--- config.mk ---
export PLATFORM = asap7
export DESIGN_NAME = ps2_key_event_ctrl
export DESIGN_NICKNAME = d
export VERILOG_FILES = /design/src/rtl/ps2_key_event_ctrl.sv
export SDC_FILE = /design/constraint.sdc
export NUM_CORES = 1
export LEC_CHECK = 0
export ABC_AREA = 1
export BUFFER_PORTS_ARGS = -buffer_cell BUFx3_ASAP7_75t_R
export CAP_MARGIN = 20
export CORE_MARGIN = 1.5
export CORE_UTILIZATION = 52
export CORNER = BC
export CTS_CLUSTER_DIAMETER = 30
export CTS_CLUSTER_SIZE = 10
export DETAILED_ROUTE_END_ITERATION = 16
export PLACE_DENSITY = 0.73
export SYNTH_ARGS = -nofsm -noshare
export SYNTH_HDL_FRONTEND = slang
export SYNTH_SLANG_ARGS = --single-unit
--- constraint.sdc ---
# times in ps, capacitances in fF
create_clock -name sys_clk -period 650 [get_ports sys_clk]
set_input_delay 130 -clock sys_clk [delete_from_list [all_inputs] [get_ports sys_clk]]
set_output_delay 130 -clock sys_clk [all_outputs]
set_load 5 [all_outputs]
--- src/rtl/ps2_key_event_ctrl.sv ---
// ps2_key_event_ctrl
// Turns the PS/2 byte stream into whole key events (make/break plus the
// E0 extended flag) and queues them in a small FIFO for the mode FSM.
// The decoder is throttled through ps2_in_en whenever the FIFO is full.
// Optional feature macro: KEY_REPEAT_FILTER_EN drops typematic repeats
// of the key that is currently held down.
module ps2_key_event_ctrl #(
  parameter int FIFO_DEPTH = 4,
  parameter int LVL_W      = 3
) (
  input  logic             sys_clk,
  input  logic             rst,
  input  logic [7:0]       ps2_data,
  input  logic             ps2_valid,
  input  logic             ps2_overflow,
  output logic             ps2_in_en,
  output logic             evt_valid,
  input  logic             evt_ready,
  output logic [7:0]       evt_code,
  output logic             evt_ext,
  output logic             evt_break,
  output logic [LVL_W-1:0] fifo_level,
  output logic             overflow_err,
  output logic             proto_err
);

  localparam int AW = $clog2(FIFO_DEPTH);

  typedef enum logic [1:0] {
    ST_IDLE,
    ST_E0,
    ST_F0,
    ST_E0F0
  } prefix_state_t;

  prefix_state_t state, state_next;

  logic          is_e0;
  logic          is_f0;
  logic          is_discard;
  logic          byte_take;

  logic          dec_push;
  logic          dec_ext;
  logic          dec_brk;
  logic          proto_set;

  logic          push_req;
  logic          push_ok;
  logic          pop;
  logic          fifo_full;

  logic [AW-1:0] wr_ptr;
  logic [AW-1:0] rd_ptr;
  logic [9:0]    mem [FIFO_DEPTH];
  logic [9:0]    head;

  // Classify the incoming byte; status bytes from the keyboard never
  // advance the prefix machine, and an overflow cycle ignores the byte.
  always_comb begin
    is_e0      = (ps2_data == 8'hE0);
    is_f0      = (ps2_data == 8'hF0);
    is_discard = (ps2_data == 8'h00) || (ps2_data == 8'hAA) ||
                 (ps2_data == 8'hFA) || (ps2_data == 8'hFE) ||
                 (ps2_data == 8'hFF);
    byte_take  = ps2_valid && !ps2_overflow && !is_discard;
  end

  // Prefix state register.
  always_ff @(posedge sys_clk) begin
    if (rst) begin
      state <= ST_IDLE;
    end else begin
      state <= state_next;
    end
  end

  // Prefix next-state logic; a decoder overflow abandons any partial sequence.
  always_comb begin
    state_next = state;
    if (ps2_overflow) begin
      state_next = ST_IDLE;
    end else if (byte_take) begin
      case (state)
        ST_IDLE: begin
          if (is_e0)      state_next = ST_E0;
          else if (is_f0) state_next = ST_F0;
          else            state_next = ST_IDLE;
        end
        ST_E0: begin
          if (is_f0)      state_next = ST_E0F0;
          else if (is_e0) state_next = ST_E0;
          else            state_next = ST_IDLE;
        end
        default: state_next = ST_IDLE;
      endcase
    end
  end

  // Prefix outputs: which event (if any) the current byte completes, and
  // whether it forms an illegal prefix sequence.
  always_comb begin
    dec_push  = 1'b0;
    dec_ext   = 1'b0;
    dec_brk   = 1'b0;
    proto_set = 1'b0;
    if (byte_take) begin
      case (state)
        ST_IDLE: begin
          dec_push = !is_e0 && !is_f0;
        end
        ST_E0: begin
          if (is_e0) begin
            proto_set = 1'b1;
          end else if (!is_f0) begin
            dec_push = 1'b1;
            dec_ext  = 1'b1;
          end
        end
        ST_F0: begin
          if (is_e0 || is_f0) begin
            proto_set = 1'b1;
          end else begin
            dec_push = 1'b1;
            dec_brk  = 1'b1;
          end
        end
        default: begin
          if (is_e0 || is_f0) begin
            proto_set = 1'b1;
          end else begin
            dec_push = 1'b1;
            dec_ext  = 1'b1;
            dec_brk  = 1'b1;
          end
        end
      endcase
    end
  end

`ifdef KEY_REPEAT_FILTER_EN
  logic       held_valid;
  logic [7:0] held_code;
  logic       held_ext;
  logic       held_match;

  // A make of the key already held down is a typematic repeat and is dropped.
  always_comb begin
    held_match = held_valid && (held_code == ps2_data) && (held_ext == dec_ext);
    push_req   = dec_push && !(held_match && !dec_brk);
  end

  // Track the held key only for events that actually entered the FIFO.
  always_ff @(posedge sys_clk) begin
    if (rst) begin
      held_valid <= 1'b0;
      held_code  <= 8'h00;
      held_ext   <= 1'b0;
    end else if (push_ok) begin
      if (!dec_brk) begin
        held_valid <= 1'b1;
        held_code  <= ps2_data;
        held_ext   <= dec_ext;
      end else if (held_match) begin
        held_valid <= 1'b0;
      end
    end
  end
`else
  // Without the filter every decoded event is offered to the FIFO.
  always_comb begin
    push_req = dec_push;
  end
`endif

  // FIFO handshake decisions, all based on the level at the start of the cycle.
  always_comb begin
    fifo_full = (fifo_level == LVL_W'(FIFO_DEPTH));
    push_ok   = push_req && !fifo_full;
    pop       = evt_valid && evt_ready;
    ps2_in_en = !fifo_full;
  end

  // FIFO pointers and occupancy count.
  always_ff @(posedge sys_clk) begin
    if (rst) begin
      wr_ptr     <= '0;
      rd_ptr     <= '0;
      fifo_level <= '0;
    end else begin
      if (push_ok) wr_ptr <= wr_ptr + AW'(1);
      if (pop)     rd_ptr <= rd_ptr + AW'(1);
      case ({push_ok, pop})
        2'b10:   fifo_level <= fifo_level + LVL_W'(1);
        2'b01:   fifo_level <= fifo_level - LVL_W'(1);
        default: fifo_level <= fifo_level;
      endcase
    end
  end

  // FIFO storage; entries are {break, ext, code}.
  always_ff @(posedge sys_clk) begin
    if (push_ok) begin
      mem[wr_ptr] <= {dec_brk, dec_ext, ps2_data};
    end
  end

  // Sticky error flags, cleared only by reset.
  always_ff @(posedge sys_clk) begin
    if (rst) begin
      overflow_err <= 1'b0;
      proto_err    <= 1'b0;
    end else begin
      if (ps2_overflow || (push_req && fifo_full)) overflow_err <= 1'b1;
      if (proto_set)                                proto_err    <= 1'b1;
    end
  end

  // Head presentation; fields read as zero while the FIFO is empty.
  always_comb begin
    head      = mem[rd_ptr];
    evt_valid = (fifo_level != '0);
    evt_code  = evt_valid ? head[7:0] : 8'h00;
    evt_ext   = evt_valid ? head[8]   : 1'b0;
    evt_break = evt_valid ? head[9]   : 1'b0;
  end

endmodule

## Word level (Yosys, flattened, before mapping)

Memory sizes are Yosys's and may differ from the RTL's. A register that Yosys moved wholly into a read port is not among the register bits.
Index checks and enable logic that the tools add are counted.

| storage, ports and cells | value |
|---|---|
| flip-flop bits (word level) | 11 |
| bits in latches | 0 |
| memory bits (writable) | 40 |
| bits in read-only memories | 0 |
| input port bits | 13 |
| output and inout port bits | 17 |
| logic and storage cells | 72 |
| memories | 1 |

| cells by class | value |
|---|---|
| add/sub/neg operators | 4 |
| multipliers | 0 |
| divide/modulo/power cells | 0 |
| magnitude comparators | 0 |
| eq/ne operators | 11 |
| shift-type cells | 0 |
| mux-type cells | 26 |
| bitwise gates (word level) | 0 |
| reductions and logical operators | 24 |

Memory list:

| memory | words | width | rd ports | clocked after memory_dff | wr ports | RTL line | RTL |
|---|---|---|---|---|---|---|---|
| mem | 4 | 10 | 1 | 1 | 1 | 55 | `logic [9:0] mem [FIFO_DEPTH];` |

Operator list:

| kind | count |
|---|---|
| $eq 8x8->1 const B | 6 |
| $mux 1 | 15 |
| $mux 2 | 5 |
| $logic_not 8->1 | 1 |
| $mux 8 | 1 |
| $logic_and 1x1->1 | 6 |
| $logic_or 1x1->1 | 6 |
| $pmux 1 s2 | 3 |
| $pmux 3 s2 | 1 |
| $reduce_or 2->1 | 3 |
| $logic_not 1->1 | 5 |
| $add 2x1->2 const B | 2 |
| $eq 2x1->1 const B | 2 |
| $eq 2x2->1 const B | 2 |
| $pmux 2 s2 | 1 |
| $add 3x1->3 const B | 1 |
| $eq 3x3->1 const B | 1 |
| $reduce_bool 3->1 | 1 |
| $sub 3x1->3 const B | 1 |
| $logic_not 2->1 | 1 |
| $reduce_bool 2->1 | 1 |

## Logic depth before layout (Yosys ltp)

Gate-level depths: netlist (run 1).

| depth | value |
|---|---|
| depth in word-level cells | 11 |
| gate-level depth with buffers | 13 |

## Worst setup path before layout (run 1)

No wires, ideal clock.

| timing | value |
|---|---|
| path type | input port to flip-flop |
| from | in ps2_data[0] |
| to | mem mem[0][0] |
| library setup time | 14.5 ps |
| arrival | 291.5 ps |
| slack | 343.9 ps |
| cell stages on the path | 11 |
| path buffers | 2 |
| cells stage by stage | BUFx3 > NOR2x2 > AND2x4 > AND2x4 > INVx2 > NAND3x2 > NOR2x2 > NAND2x2 > NOR2x2 > BUFx3 > OAI21x1 |

| on the way | value |
|---|---|
| word-level cells in the longest chain between the ends | 11 |
| elaborated cells on any way between the ends | 25 |

Ends and longest elaborated chain:

| item | RTL line | RTL |
|---|---|---|
| start, declared | 13 | `input logic [7:0] ps2_data,` |
| branches (longest 11 deep; another with $eq 8x8->1) | n/a |  |
| end, declared | 55 |  |

Several ways; the timed one is not identified.

==> summary.md, run 1 <==
| Metric | Value |
|---|---|
| Crit-path cells | INVx1 -> AO21x1 -> AO21x1 -> AOI21x1 -> BUFx3 |
| Arrival time at the worst endpoint | ~280 ps |
| M4 wire len | approximately 43 um |
| Req. time, crit path | around 520 ps |
| Syn Nets | around 340 |
| Hold_sp | mem[0][1] |
| Syn Inst Count | 323 |
| 1st-pass router iterations | 4 |
| Outcome | finished clean |
| Clock skew | 4.345 ps |
| Pre-CTS setup slack | between 200 and 300 ps |
| Via count | between 2k and 3k |
| CP most frequent cell | AO21x1 |
| Slack of the critical path | between 200 and 250 ps |
| Max clock buf depth | 2 |
| Sum Neg Setup Slack | 0 ps |
| Final period util | between 60% and 70% |
| Share of cells above drive strength 1 | 20.77% |
| Lkg Pwr | between 20 and 30 nW |
| Wire length per cell | about 1.7 um |
| Post-route insts no fill | ~400 |
| Die X | 11.97 um |
| I/O Buffers | 29 |
| Pwr Density | 7573 mW/mm^2 |
| Nets | 350 |
| Register area | about 15 um^2 |
| Antenna-violating nets left | 0 |
| Relative slew slack | between 40% and 50% |
| Final hold violation count | 0 |
| Worst min path class | flop to flop |
| CTS resizes | 0 |
| Reg2Reg Launch Point | fifo_level[0] |
| Slowest CP cell | DFFHQNx1 |
| Clock Latency Late Sink | 43 ps |
| H-tree depth | 2 |
| Fin. max-slew vios | 0 |
| Max incr delay on CP | just under 90 ps |
| CTS Buf Count | 5 |
| Top Ports | 30 |
| M2 WL | between 200 and 300 um |
| Max-cap violations | 0 |
| Die Height | ~12 um |
| First-pass GRT wire length | between 1000 and 1500 um |
| CTS tree | done |
| DR WL M3 | roughly 320 um |
| HPWL Detailed | between 500 and 600 um |
| DRT iter0 DRCs | 85 |
| Largest net degree at the start of global routing | 22 |
| Vias in the first global route | around 2.5k |
| Total GRT Usage | approximately 6.2% |
| Maximum VDD drop | 1.669 mV |
| Area of the multi-input gates | 22.45 um^2 |
| Worst reg-to-reg setup slack | roughly 400 ps |
| Yosys warning total | 1 |
| CP Class | flop to output port |
| Fmax | 2429 MHz |
| Ant diodes | 0 |
| Total power | 0.3387 mW |
| Fillers | 420 |
| CTS clk-pin slew, worst paths | about 36 ps |
| Commonest cells after routing, fill and taps aside | 53 x DFFHQNx1, 46 x AO21x1, 36 x NOR2x1 |
| Placement-stage cell area | 43.80 um^2 |
| # Post-CTS Setup Buffers | 0 |
| Root buf cell | BUFx2 |
| RePlAce Congestion | roughly 0.52 |
| Layout Area Growth over Synthesis | 6.976% |
| Final-report setup violation count | 0 |
| Die area | between 100 and 150 um^2 |
| Initial Util | 54.30% |
| Yosys cell types | 23 |
| Rows | 32 |
| Crit. End Element | output port |
| DRT Wirelength | roughly 680 um |
| Grt total ovfl | 0 |
| Avg Synthesized Cell Area | between 0.1 and 0.15 um^2 |
| RSZ-0062 raised after global routing | false |
| Hold buffers post-CTS | 0 |
| Min Tclk post-route | 411.7 ps |
| Post-Place Cells | roughly 400 |
| Post-synth design cell area | 41.80 um^2 |
| Core area | 76.98 um^2 |
| Critical path peak fanout | 21 |
| DRC Markers | 0 |
| Sequential area share after synthesis | about 37% |
| Leading cell type in the layout, fill and taps excluded | DFFHQNx1 |
| Finished Cell Area | 44.72 um^2 |
| Clk sinks | between 50 and 60 |
| Actual slew at the worst max-slew pin | around 170 ps |
| Vias per inst | ~6.3 |
| Critical Path Start Type | flop |
| Yosys reg bits | 53 |
-- power breakdown --
| group | leakage, nW | internal, mW | switching, mW | total (mW) |
|---|---|---|---|---|
| logic | 18.3 | 0.0357 | 0.0452 | 0.0809 |
| clock network | 0.761 | 0.0348 | 0.0398 | 0.0746 |
| registers | 7.88 | 0.162 | 0.0209 | 0.183 |
-- Yosys cell counts --
library cell | count | area [um^2]
AOI21x1 | 35 | 4.082
NAND3x2 | 1 | 0.2916
NAND2x1 | 29 | 2.537
BUFx6f | 5 | 0.7290
AOI211x1 | 1 | 0.1750
AND3x1 | 8 | 0.6998
BUFx4f | 4 | 0.4666
BUFx12f | 1 | 0.2624
INVx1 | 30 | 1.312
NOR2x1 | 36 | 3.149
NAND2x2 | 14 | 2.041
DFFHQNx1 | 53 | 15.45
BUFx2 | 7 | 0.5103
AO21x1 | 46 | 4.024
NOR2x2 | 4 | 0.5832
NAND3x1 | 4 | 0.6415
AND2x2 | 6 | 0.5249
OAI21x1 | 24 | 2.799
INVx2 | 3 | 0.1750
OA21x2 | 3 | 0.3062
NOR3x1 | 1 | 0.1604
BUFx3 | 5 | 0.4374
AND2x4 | 3 | 0.4374
-- path summary, 6_finish.rpt --
path / to / cells after the start
min reg2reg: mem[0][1] / 1
max: evt_break / 5
max reg2reg: fifo_level[1] / 7
min: mem[0][1] / 1
-- metrics by stage --
stage | utilization [%] | hold WS, ps
floorplan | - | 33.94
global placement | 56.89 | 34.73
detailed placement | 56.89 | 35.12
CTS | 58.09 | 36.63
global route | 58.09 | 38.28
finish | 58.09 | 36.53
-- per-layer routing --
layer  global-route usage (%)  vias to the layer above  share of wire [%]
M1                          -                     1063                  -
M2                      14.57                     1360                 42
M3                      12.14                       97                 48
M4                      1.488                       24                6.4
M5                      2.210                        0                3.7
M6                          0                        0                  0
M7                          0                        -                  0
-- state kept, by name, indices dropped and copies added (netlist names), named ones only --
| register | count |
|---|---|
| fifo_level | 3 |
| state | 2 |
| overflow_err | 1 |
| proto_err | 1 |
| wr_ptr | 2 |
| mem | 40 |
| rd_ptr | 2 |
-- kinds of logic (layout without fill, tap and decap cells) --
kind of cell	count (synthesis)	in the layout	share of synthesized area, %
compound gates	109	109	27.24
buf+inv	55	69	9.313
simple gates	106	106	26.47
flops	53	53	36.97
-- final cells by class --
type                    instances  share of cell area [%]
flip-flops and latches         53                   34.56
well taps                      64                   4.173
inverters                      33                   3.326
multi-input cells             215                   50.21
repair buffers                 29                   5.673
clock buffers                   7                   2.054
-- worst max-delay path: cells and delay by family, from the launching register on --
| family | cells | cell delay, ps |
|---|---|---|
| AOI/OAI and AO/OA | 3 | 58 |
| buffers and inverters | 2 | 88 |
| DFF | 1 | 86 |
No activity file was read; power rests on OpenSTA's default activity.
==> inputs of run 2 (changes only) <==
==> constraint.sdc (replaced) <==
# times in ps, capacitances in fF
create_clock -name sys_clk -period 420 [get_ports sys_clk]
set_input_delay 84 -clock sys_clk [delete_from_list [all_inputs] [get_ports sys_clk]]
set_output_delay 84 -clock sys_clk [all_outputs]
set_load 5 [all_outputs]
==> summary.md, run 2 (synthesized netlist as in run 1, its figures left out) <==
| Metric | Value |
|---|---|
| Power Internal | 0.3588 mW (was 0.2327 mW) |
| Fin. max-slew vios | 0 (unchanged) |
| I/O Buffers | 29 (unchanged) |
| Hold buffers post-CTS | 0 (unchanged) |
| Sum Neg Setup Slack | 0 ps (unchanged) |
| Die area | 143.2 um^2 (unchanged) |
| M4 wire len | 35 um (was 43 um) |
| Finished Cell Area | 45.04 um^2 (was 44.72 um^2) |
| Final-report setup violation count | 0 (unchanged) |
| Hold WS | 36.48 ps (was 36.53 ps) |
| HPWL Detailed | 531.2 um (was 520.4 um) |
| Critical Path Start Type | flop (unchanged) |
| DRT iter0 DRCs | 39 (was 85) |
| Actual slew at the worst max-slew pin | 148.8 ps (was 173.0 ps) |
| DRT Wirelength | 694 um (was 676 um) |
| Rows | 32 (unchanged) |
| RSZ-0062 raised after global routing | false (unchanged) |
| Nets | 353 (was 350) |
| Maximum VDD drop | 3.151 mV (was 1.669 mV) |
| Fmax | ~3000 MHz |
| Share of cells above drive strength 1 | 21.70% (was 20.77%) |
| Final hold violation count | 0 (unchanged) |
| Via count | 2,522 (was 2,544) |
| Die X | 11.97 um (unchanged) |
| Largest net degree at the start of global routing | 22 (unchanged) |
| CP Class | flop to output port (unchanged) |
| RePlAce Congestion | 0.5149 (was 0.5219) |
| Outcome | finished clean (unchanged) |
| First-pass GRT wire length | 1166 um (was 1133 um) |
| Pwr Density | 11,660 mW/mm^2 (was 7573 mW/mm^2) |
| Core area | 76.98 um^2 (unchanged) |
| Antenna-violating nets left | 0 (unchanged) |
| Reg power frac | 53.2% (was 54.1%) |
| CTS clk-pin slew, worst paths | 38 ps (was 36 ps) |
| CP endpoint | evt_code[4] (was evt_break) |
| Pre-CTS setup slack | 103.5 ps (was 278.3 ps) |
| Lkg Pwr | 27.46 nW (was 26.99 nW) |
| Biggest regs | mem x40, fifo_level x3 (unchanged) |
| Relative slew slack | 53.49% (was 45.95%) |
| Arrival time at the worst endpoint | 248 ps (was 282 ps) |
| # Post-CTS Setup Buffers | 0 (unchanged) |
| Slack of the critical path | 88.26 ps (was 238.3 ps) |
| Ant diodes | 0 (unchanged) |
| H-tree depth | 2 (unchanged) |
| Most flop-heavy register | mem (unchanged) |
| Top Ports | 30 (unchanged) |
| Crit. End Element | output port (unchanged) |
| Total power | 0.5253 mW (was 0.3387 mW) |
| Reg2Reg Launch Point | fifo_level[0] (unchanged) |
| Leading cell type in the layout, fill and taps excluded | DFFHQNx1 (unchanged) |
| R2R depth | 7 (unchanged) |
| Fraction of power spent switching nets | 31.69% (was 31.28%) |
| Min Tclk post-route | roughly 330 ps |
| Clock Latency Late Sink | 43 ps (about the same) |
| Clock Power Share | 22.3% (was 22.0%) |
| Clock skew | 4.623 ps (was 4.345 ps) |
| CTS Buf Count | 5 (unchanged) |
| Grt total ovfl | 0 (unchanged) |
| Root buf cell | BUFx2 (unchanged) |
| Worst min path class | flop to flop (unchanged) |
| Total GRT Usage | 6.385% (was 6.241%) |
| M2 WL | 283 um (was 285 um) |
| Vias in the first global route | 2,486 (was 2,456) |
| Worst reg-to-reg setup slack | 170 ps (was 400 ps) |
| Wire length per cell | 1.714 um (was 1.686 um) |
| Initial Util | 54.30% (unchanged) |
| Final period util | between 70 and 80% |
| Die Height | 11.97 um (unchanged) |
| Net switching power | 0.1665 mW (was 0.1059 mW) |
| CTS resizes | 0 (unchanged) |
| Max clock buf depth | 2 (unchanged) |
| 1st-pass router iterations | 3 (was 4) |
| Critical path peak fanout | 21 (unchanged) |
| Worst R2R End | fifo_level[1] (unchanged) |
| Comb pwr share | 24.5% (was 23.9%) |
| Commonest cells after routing, fill and taps aside | 53 x DFFHQNx1, 46 x AO21x1, 36 x NOR2x1 (unchanged) |
| CTS tree | done (unchanged) |
| Req. time, crit path | 336 ps (was 520 ps) |
| Largest register FFs | 40 (unchanged) |
| Clk sinks | 53 (unchanged) |
| Placement-stage cell area | 44.06 um^2 (was 43.80 um^2) |
| Max-cap violations | 0 (unchanged) |
| Layout Area Growth over Synthesis | 7.743% (was 6.976%) |
| Vias per inst | 6.227 (was 6.344) |
| DR WL M3 | 352 um (was 322 um) |
| DRC Markers | 0 (unchanged) |
## run 2: cell types whose count changed in the layout (fill, tap and decap cells not counted), sizes merged
cell | previous run | this run
BUF | 36 | 38
INV | 33 | 35
## run 2: critical path: stages, from the launching register on
cell and delay (ps):
DFFHQNx1 41, BUFx3 24, INVx1 51, AO21x1 30, AO21x1 18, AOI21x1 10
BUFx3 21
## run 2: per-stage QoR
stage	std cells	utilization, %
after global placement	397	57.23
after floorplan	323	-
after detailed placement	397	57.23
final	405	58.50
after CTS	405	58.50
after global routing	405	58.50
## run 2: final cells by class
cell class | count | area (um^2)
repair buffers | 32 | 2.799
flip-flops and latches | 53 | 15.45
clock inverters | 2 | 0.1750
well taps | 64 | 1.866
multi-input cells | 215 | 22.45
fillers | 417 | 31.94
clock buffers | 6 | 0.8019
inverters | 33 | 1.487
## run 2: worst min path at each step
| stage | start | endpoint | slack (ps) | depth (start not counted) |
|---|---|---|---|---|
| final | mem[0][0] | mem[0][0] | 36 | 1 |
| after global routing | mem[2][6] | mem[2][6] | 38 | 1 |
| after CTS | mem[2][5] | mem[2][5] | 37 | 1 |
| after detailed placement | mem[0][0] | mem[0][0] | 35 | 1 |
| after global placement | mem[0][0] | mem[0][0] | 35 | 1 |
| after floorplan | mem[0][0] | mem[0][0] | 34 | 1 |
## run 2: power by group through the flow
stage	combinational (mW)	sequential (mW)	clock, mW
after CTS	0.130	0.280	0.119
final	0.129	0.279	0.117
after detailed placement	0.130	0.287	0
after global routing	0.135	0.282	0.124
after floorplan	0.112	0.284	0
after global placement	0.128	0.287	0
## run 2: routing by layer
layer,GRT usage [%],part of all wire (%),vias up
M6,0,0,0
M2,14.14,41,1358
M7,0,0,-
M5,1.592,3.0,0
M3,13.50,51,71
M1,-,-,1070
M4,1.631,5.0,23
==> inputs of run 3 (changes only) <==
==> constraint.sdc (replaced) <==
# times in ps, capacitances in fF
create_clock -name sys_clk -period 320 [get_ports sys_clk]
set_input_delay 64 -clock sys_clk [delete_from_list [all_inputs] [get_ports sys_clk]]
set_output_delay 64 -clock sys_clk [all_outputs]
set_load 5 [all_outputs]
==> summary.md, run 3 (synthesized netlist as in run 1, its figures left out) <==
| Metric | Value |
|---|---|
| Placement-stage cell area | 44.41 um^2 (was 44.06 um^2) |
| Clock Latency Late Sink | 42 ps (was 43 ps) |
| 1st-pass router iterations | 2 (was 3) |
| Antenna-violating nets left | 0 (unchanged) |
| Slack of the critical path | 26.15 ps (was 88.26 ps) |
| Crit. End Element | output port (unchanged) |
| Vias per inst | 6.345 (was 6.227) |
| Max clock buf depth | 2 (unchanged) |
| Core Util, Final | 58.86% (was 58.50%) |
| Clk sinks | 53 (unchanged) |
| Grt total ovfl | 0 (unchanged) |
| Core area | 76.98 um^2 (unchanged) |
| Wire length per cell | 1.675 um (was 1.714 um) |
| Die X | 11.97 um (unchanged) |
| Post-Place Cells | 401 (was 397) |
| Via count | 2,595 (was 2,522) |
| Rows | 32 (unchanged) |
| Reg2Reg Launch Point | fifo_level[2] (was fifo_level[0]) |
| CTS resizes | 0 (unchanged) |
| First-pass GRT wire length | 1161 um (was 1166 um) |
| Largest net degree at the start of global routing | 21 (was 22) |
| Biggest regs | mem x40, fifo_level x3 (unchanged) |
| Share of cells above drive strength 1 | 22.61% (was 21.70%) |
| Outcome | finished clean (unchanged) |
| Die area | 143.2 um^2 (unchanged) |
| Pwr Density | 15,040 mW/mm^2 (was 11,660 mW/mm^2) |
| Top Ports | 30 (unchanged) |
| Root buf cell | BUFx2 (unchanged) |
| Post-route insts no fill | 409 (was 405) |
| CTS clk-pin slew, worst paths | 33 ps (was 38 ps) |
| Final hold violation count | 0 (unchanged) |
| RePlAce Congestion | 0.5013 (was 0.5149) |
| Initial Util | 54.30% (unchanged) |
| Maximum VDD drop | 3.384 mV (was 3.151 mV) |
| Die Height | 11.97 um (unchanged) |
| Critical Path Start Type | flop (unchanged) |
| HPWL Detailed | 526.8 um (was 531.2 um) |
| DR WL M3 | 335 um (was 352 um) |
| Finished Cell Area | 45.31 um^2 (was 45.04 um^2) |
| Arrival time at the worst endpoint | 230 ps (was 248 ps) |
| Critical path peak fanout | 11 (was 21) |
| Worst reg-to-reg setup slack | 103 ps (was 170 ps) |
| Relative slew slack | 66.88% (was 53.49%) |
| RSZ-0062 raised after global routing | false (unchanged) |
| M2 WL | 278 um (was 283 um) |
| # Post-CTS Setup Buffers | 0 (unchanged) |
| Ant diodes | 0 (unchanged) |
| Hold WS | 27.22 ps (was 36.48 ps) |
| Fin. max-slew vios | 0 (unchanged) |
| Hold_sp | rst (was mem[0][0]) |
| Req. time, crit path | 256 ps (was 336 ps) |
| CTS tree | done (unchanged) |
| Hold buffers post-CTS | 0 (unchanged) |
| Layout Area Growth over Synthesis | 8.406% (was 7.743%) |
| CTS Buf Count | 5 (unchanged) |
| Actual slew at the worst max-slew pin | 106.0 ps (was 148.8 ps) |
| DRT iter0 DRCs | 55 (was 39) |
| Worst min path class | input port to flop (was flop to flop) |
| Leading cell type in the layout, fill and taps excluded | DFFHQNx1 (unchanged) |
| DRT Wirelength | 685 um (was 694 um) |
| Sum Neg Setup Slack | 0 ps (unchanged) |
| Worst R2R End | mem[0][7] (was fifo_level[1]) |
| Commonest cells after routing, fill and taps aside | 53 x DFFHQNx1, 46 x AO21x1, 36 x NOR2x1, 36 x BUFx3, 35 x AOI21x1 (was 53 x DFFHQNx1, 46 x AO21x1, 36 x NOR2x1) |
| I/O Buffers | 29 (unchanged) |
| Fmax | 3403 MHz |
| Worst Hold Path Cells | 2 (was 1) |
| Min Tclk post-route | between 200 and 300 ps |
| DRC Markers | 0 (unchanged) |
| CP Class | flop to output port (unchanged) |
| Clock skew | 4.069 ps (was 4.623 ps) |
| Nets | 357 (was 353) |
| Largest register FFs | 40 (unchanged) |
| Total power | 0.6814 mW (was 0.5253 mW) |
| Total GRT Usage | 6.362% (was 6.385%) |
| Final-report setup violation count | 0 (unchanged) |
| Final period util | 91.83% |
| M4 wire len | 48 um (was 35 um) |
| Max-cap violations | 0 (unchanged) |
| H-tree depth | 2 (unchanged) |
| Most flop-heavy register | mem (unchanged) |
| Hold worst-path end | fifo_level[1] (was mem[0][0]) |
| R2R depth | 7 (unchanged) |
| Lkg Pwr | 27.77 nW (was 27.46 nW) |
| Pre-CTS setup slack | 40.90 ps (was 103.5 ps) |
| Fillers | 413 (was 417) |
| Vias in the first global route | 2,456 (was 2,486) |
-- run 3: changes by cell type in the layout (fill, tap and decap cells not counted), sizes merged --
cell	before	now
BUF	38	44
INV	35	33
-- run 3: worst max path at each step --
| stage | start | end | slack, ps |
|---|---|---|---|
| after floorplan | ps2_data[0] | mem[0][0] | 80 |
| after global placement | ps2_data[1] | mem[0][5] | 44 |
| after global routing | flop | evt_code[4] | 16 |
| final | flop | evt_code[4] | 26 |
| after detailed placement | ps2_data[1] | mem[0][7] | 41 |
| after CTS | flop | evt_code[4] | 24 |
-- run 3: critical path, cell delays in order, from the launching register on --
cell and delay, ps:
DFFHQNx1 70, INVx1 42, AO21x1 24, AO21x1 18, AOI21x1 10, BUFx3 20
-- run 3: area by class of cell --
class	count	area [um^2]	area share, %
sequential	53	15.45	34.11
tap	64	1.866	4.118
multi-input combinational	215	22.45	49.55
inverter	33	1.487	3.282
clock buffer	8	0.9040	1.995
timing repair buffer	36	3.149	6.950
-- run 3: routing by layer --
layer | vias to the layer above | GRT usage, % | share of wire [%]
M7 | - | 0 | 0
M6 | 0 | 0 | 0
M5 | 0 | 1.798 | 3.4
M4 | 23 | 1.631 | 7.0
M3 | 85 | 12.73 | 49
M2 | 1409 | 14.76 | 41
M1 | 1078 | - | -
-- run 3: power breakdown --
group / internal (mW) / leakage, nW / switching (mW) / total, mW
logic: 0.0734 / 19.2 / 0.0966 / 0.170
clock network: 0.0680 / 0.718 / 0.0767 / 0.145
registers: 0.329 / 7.88 / 0.0373 / 0.367
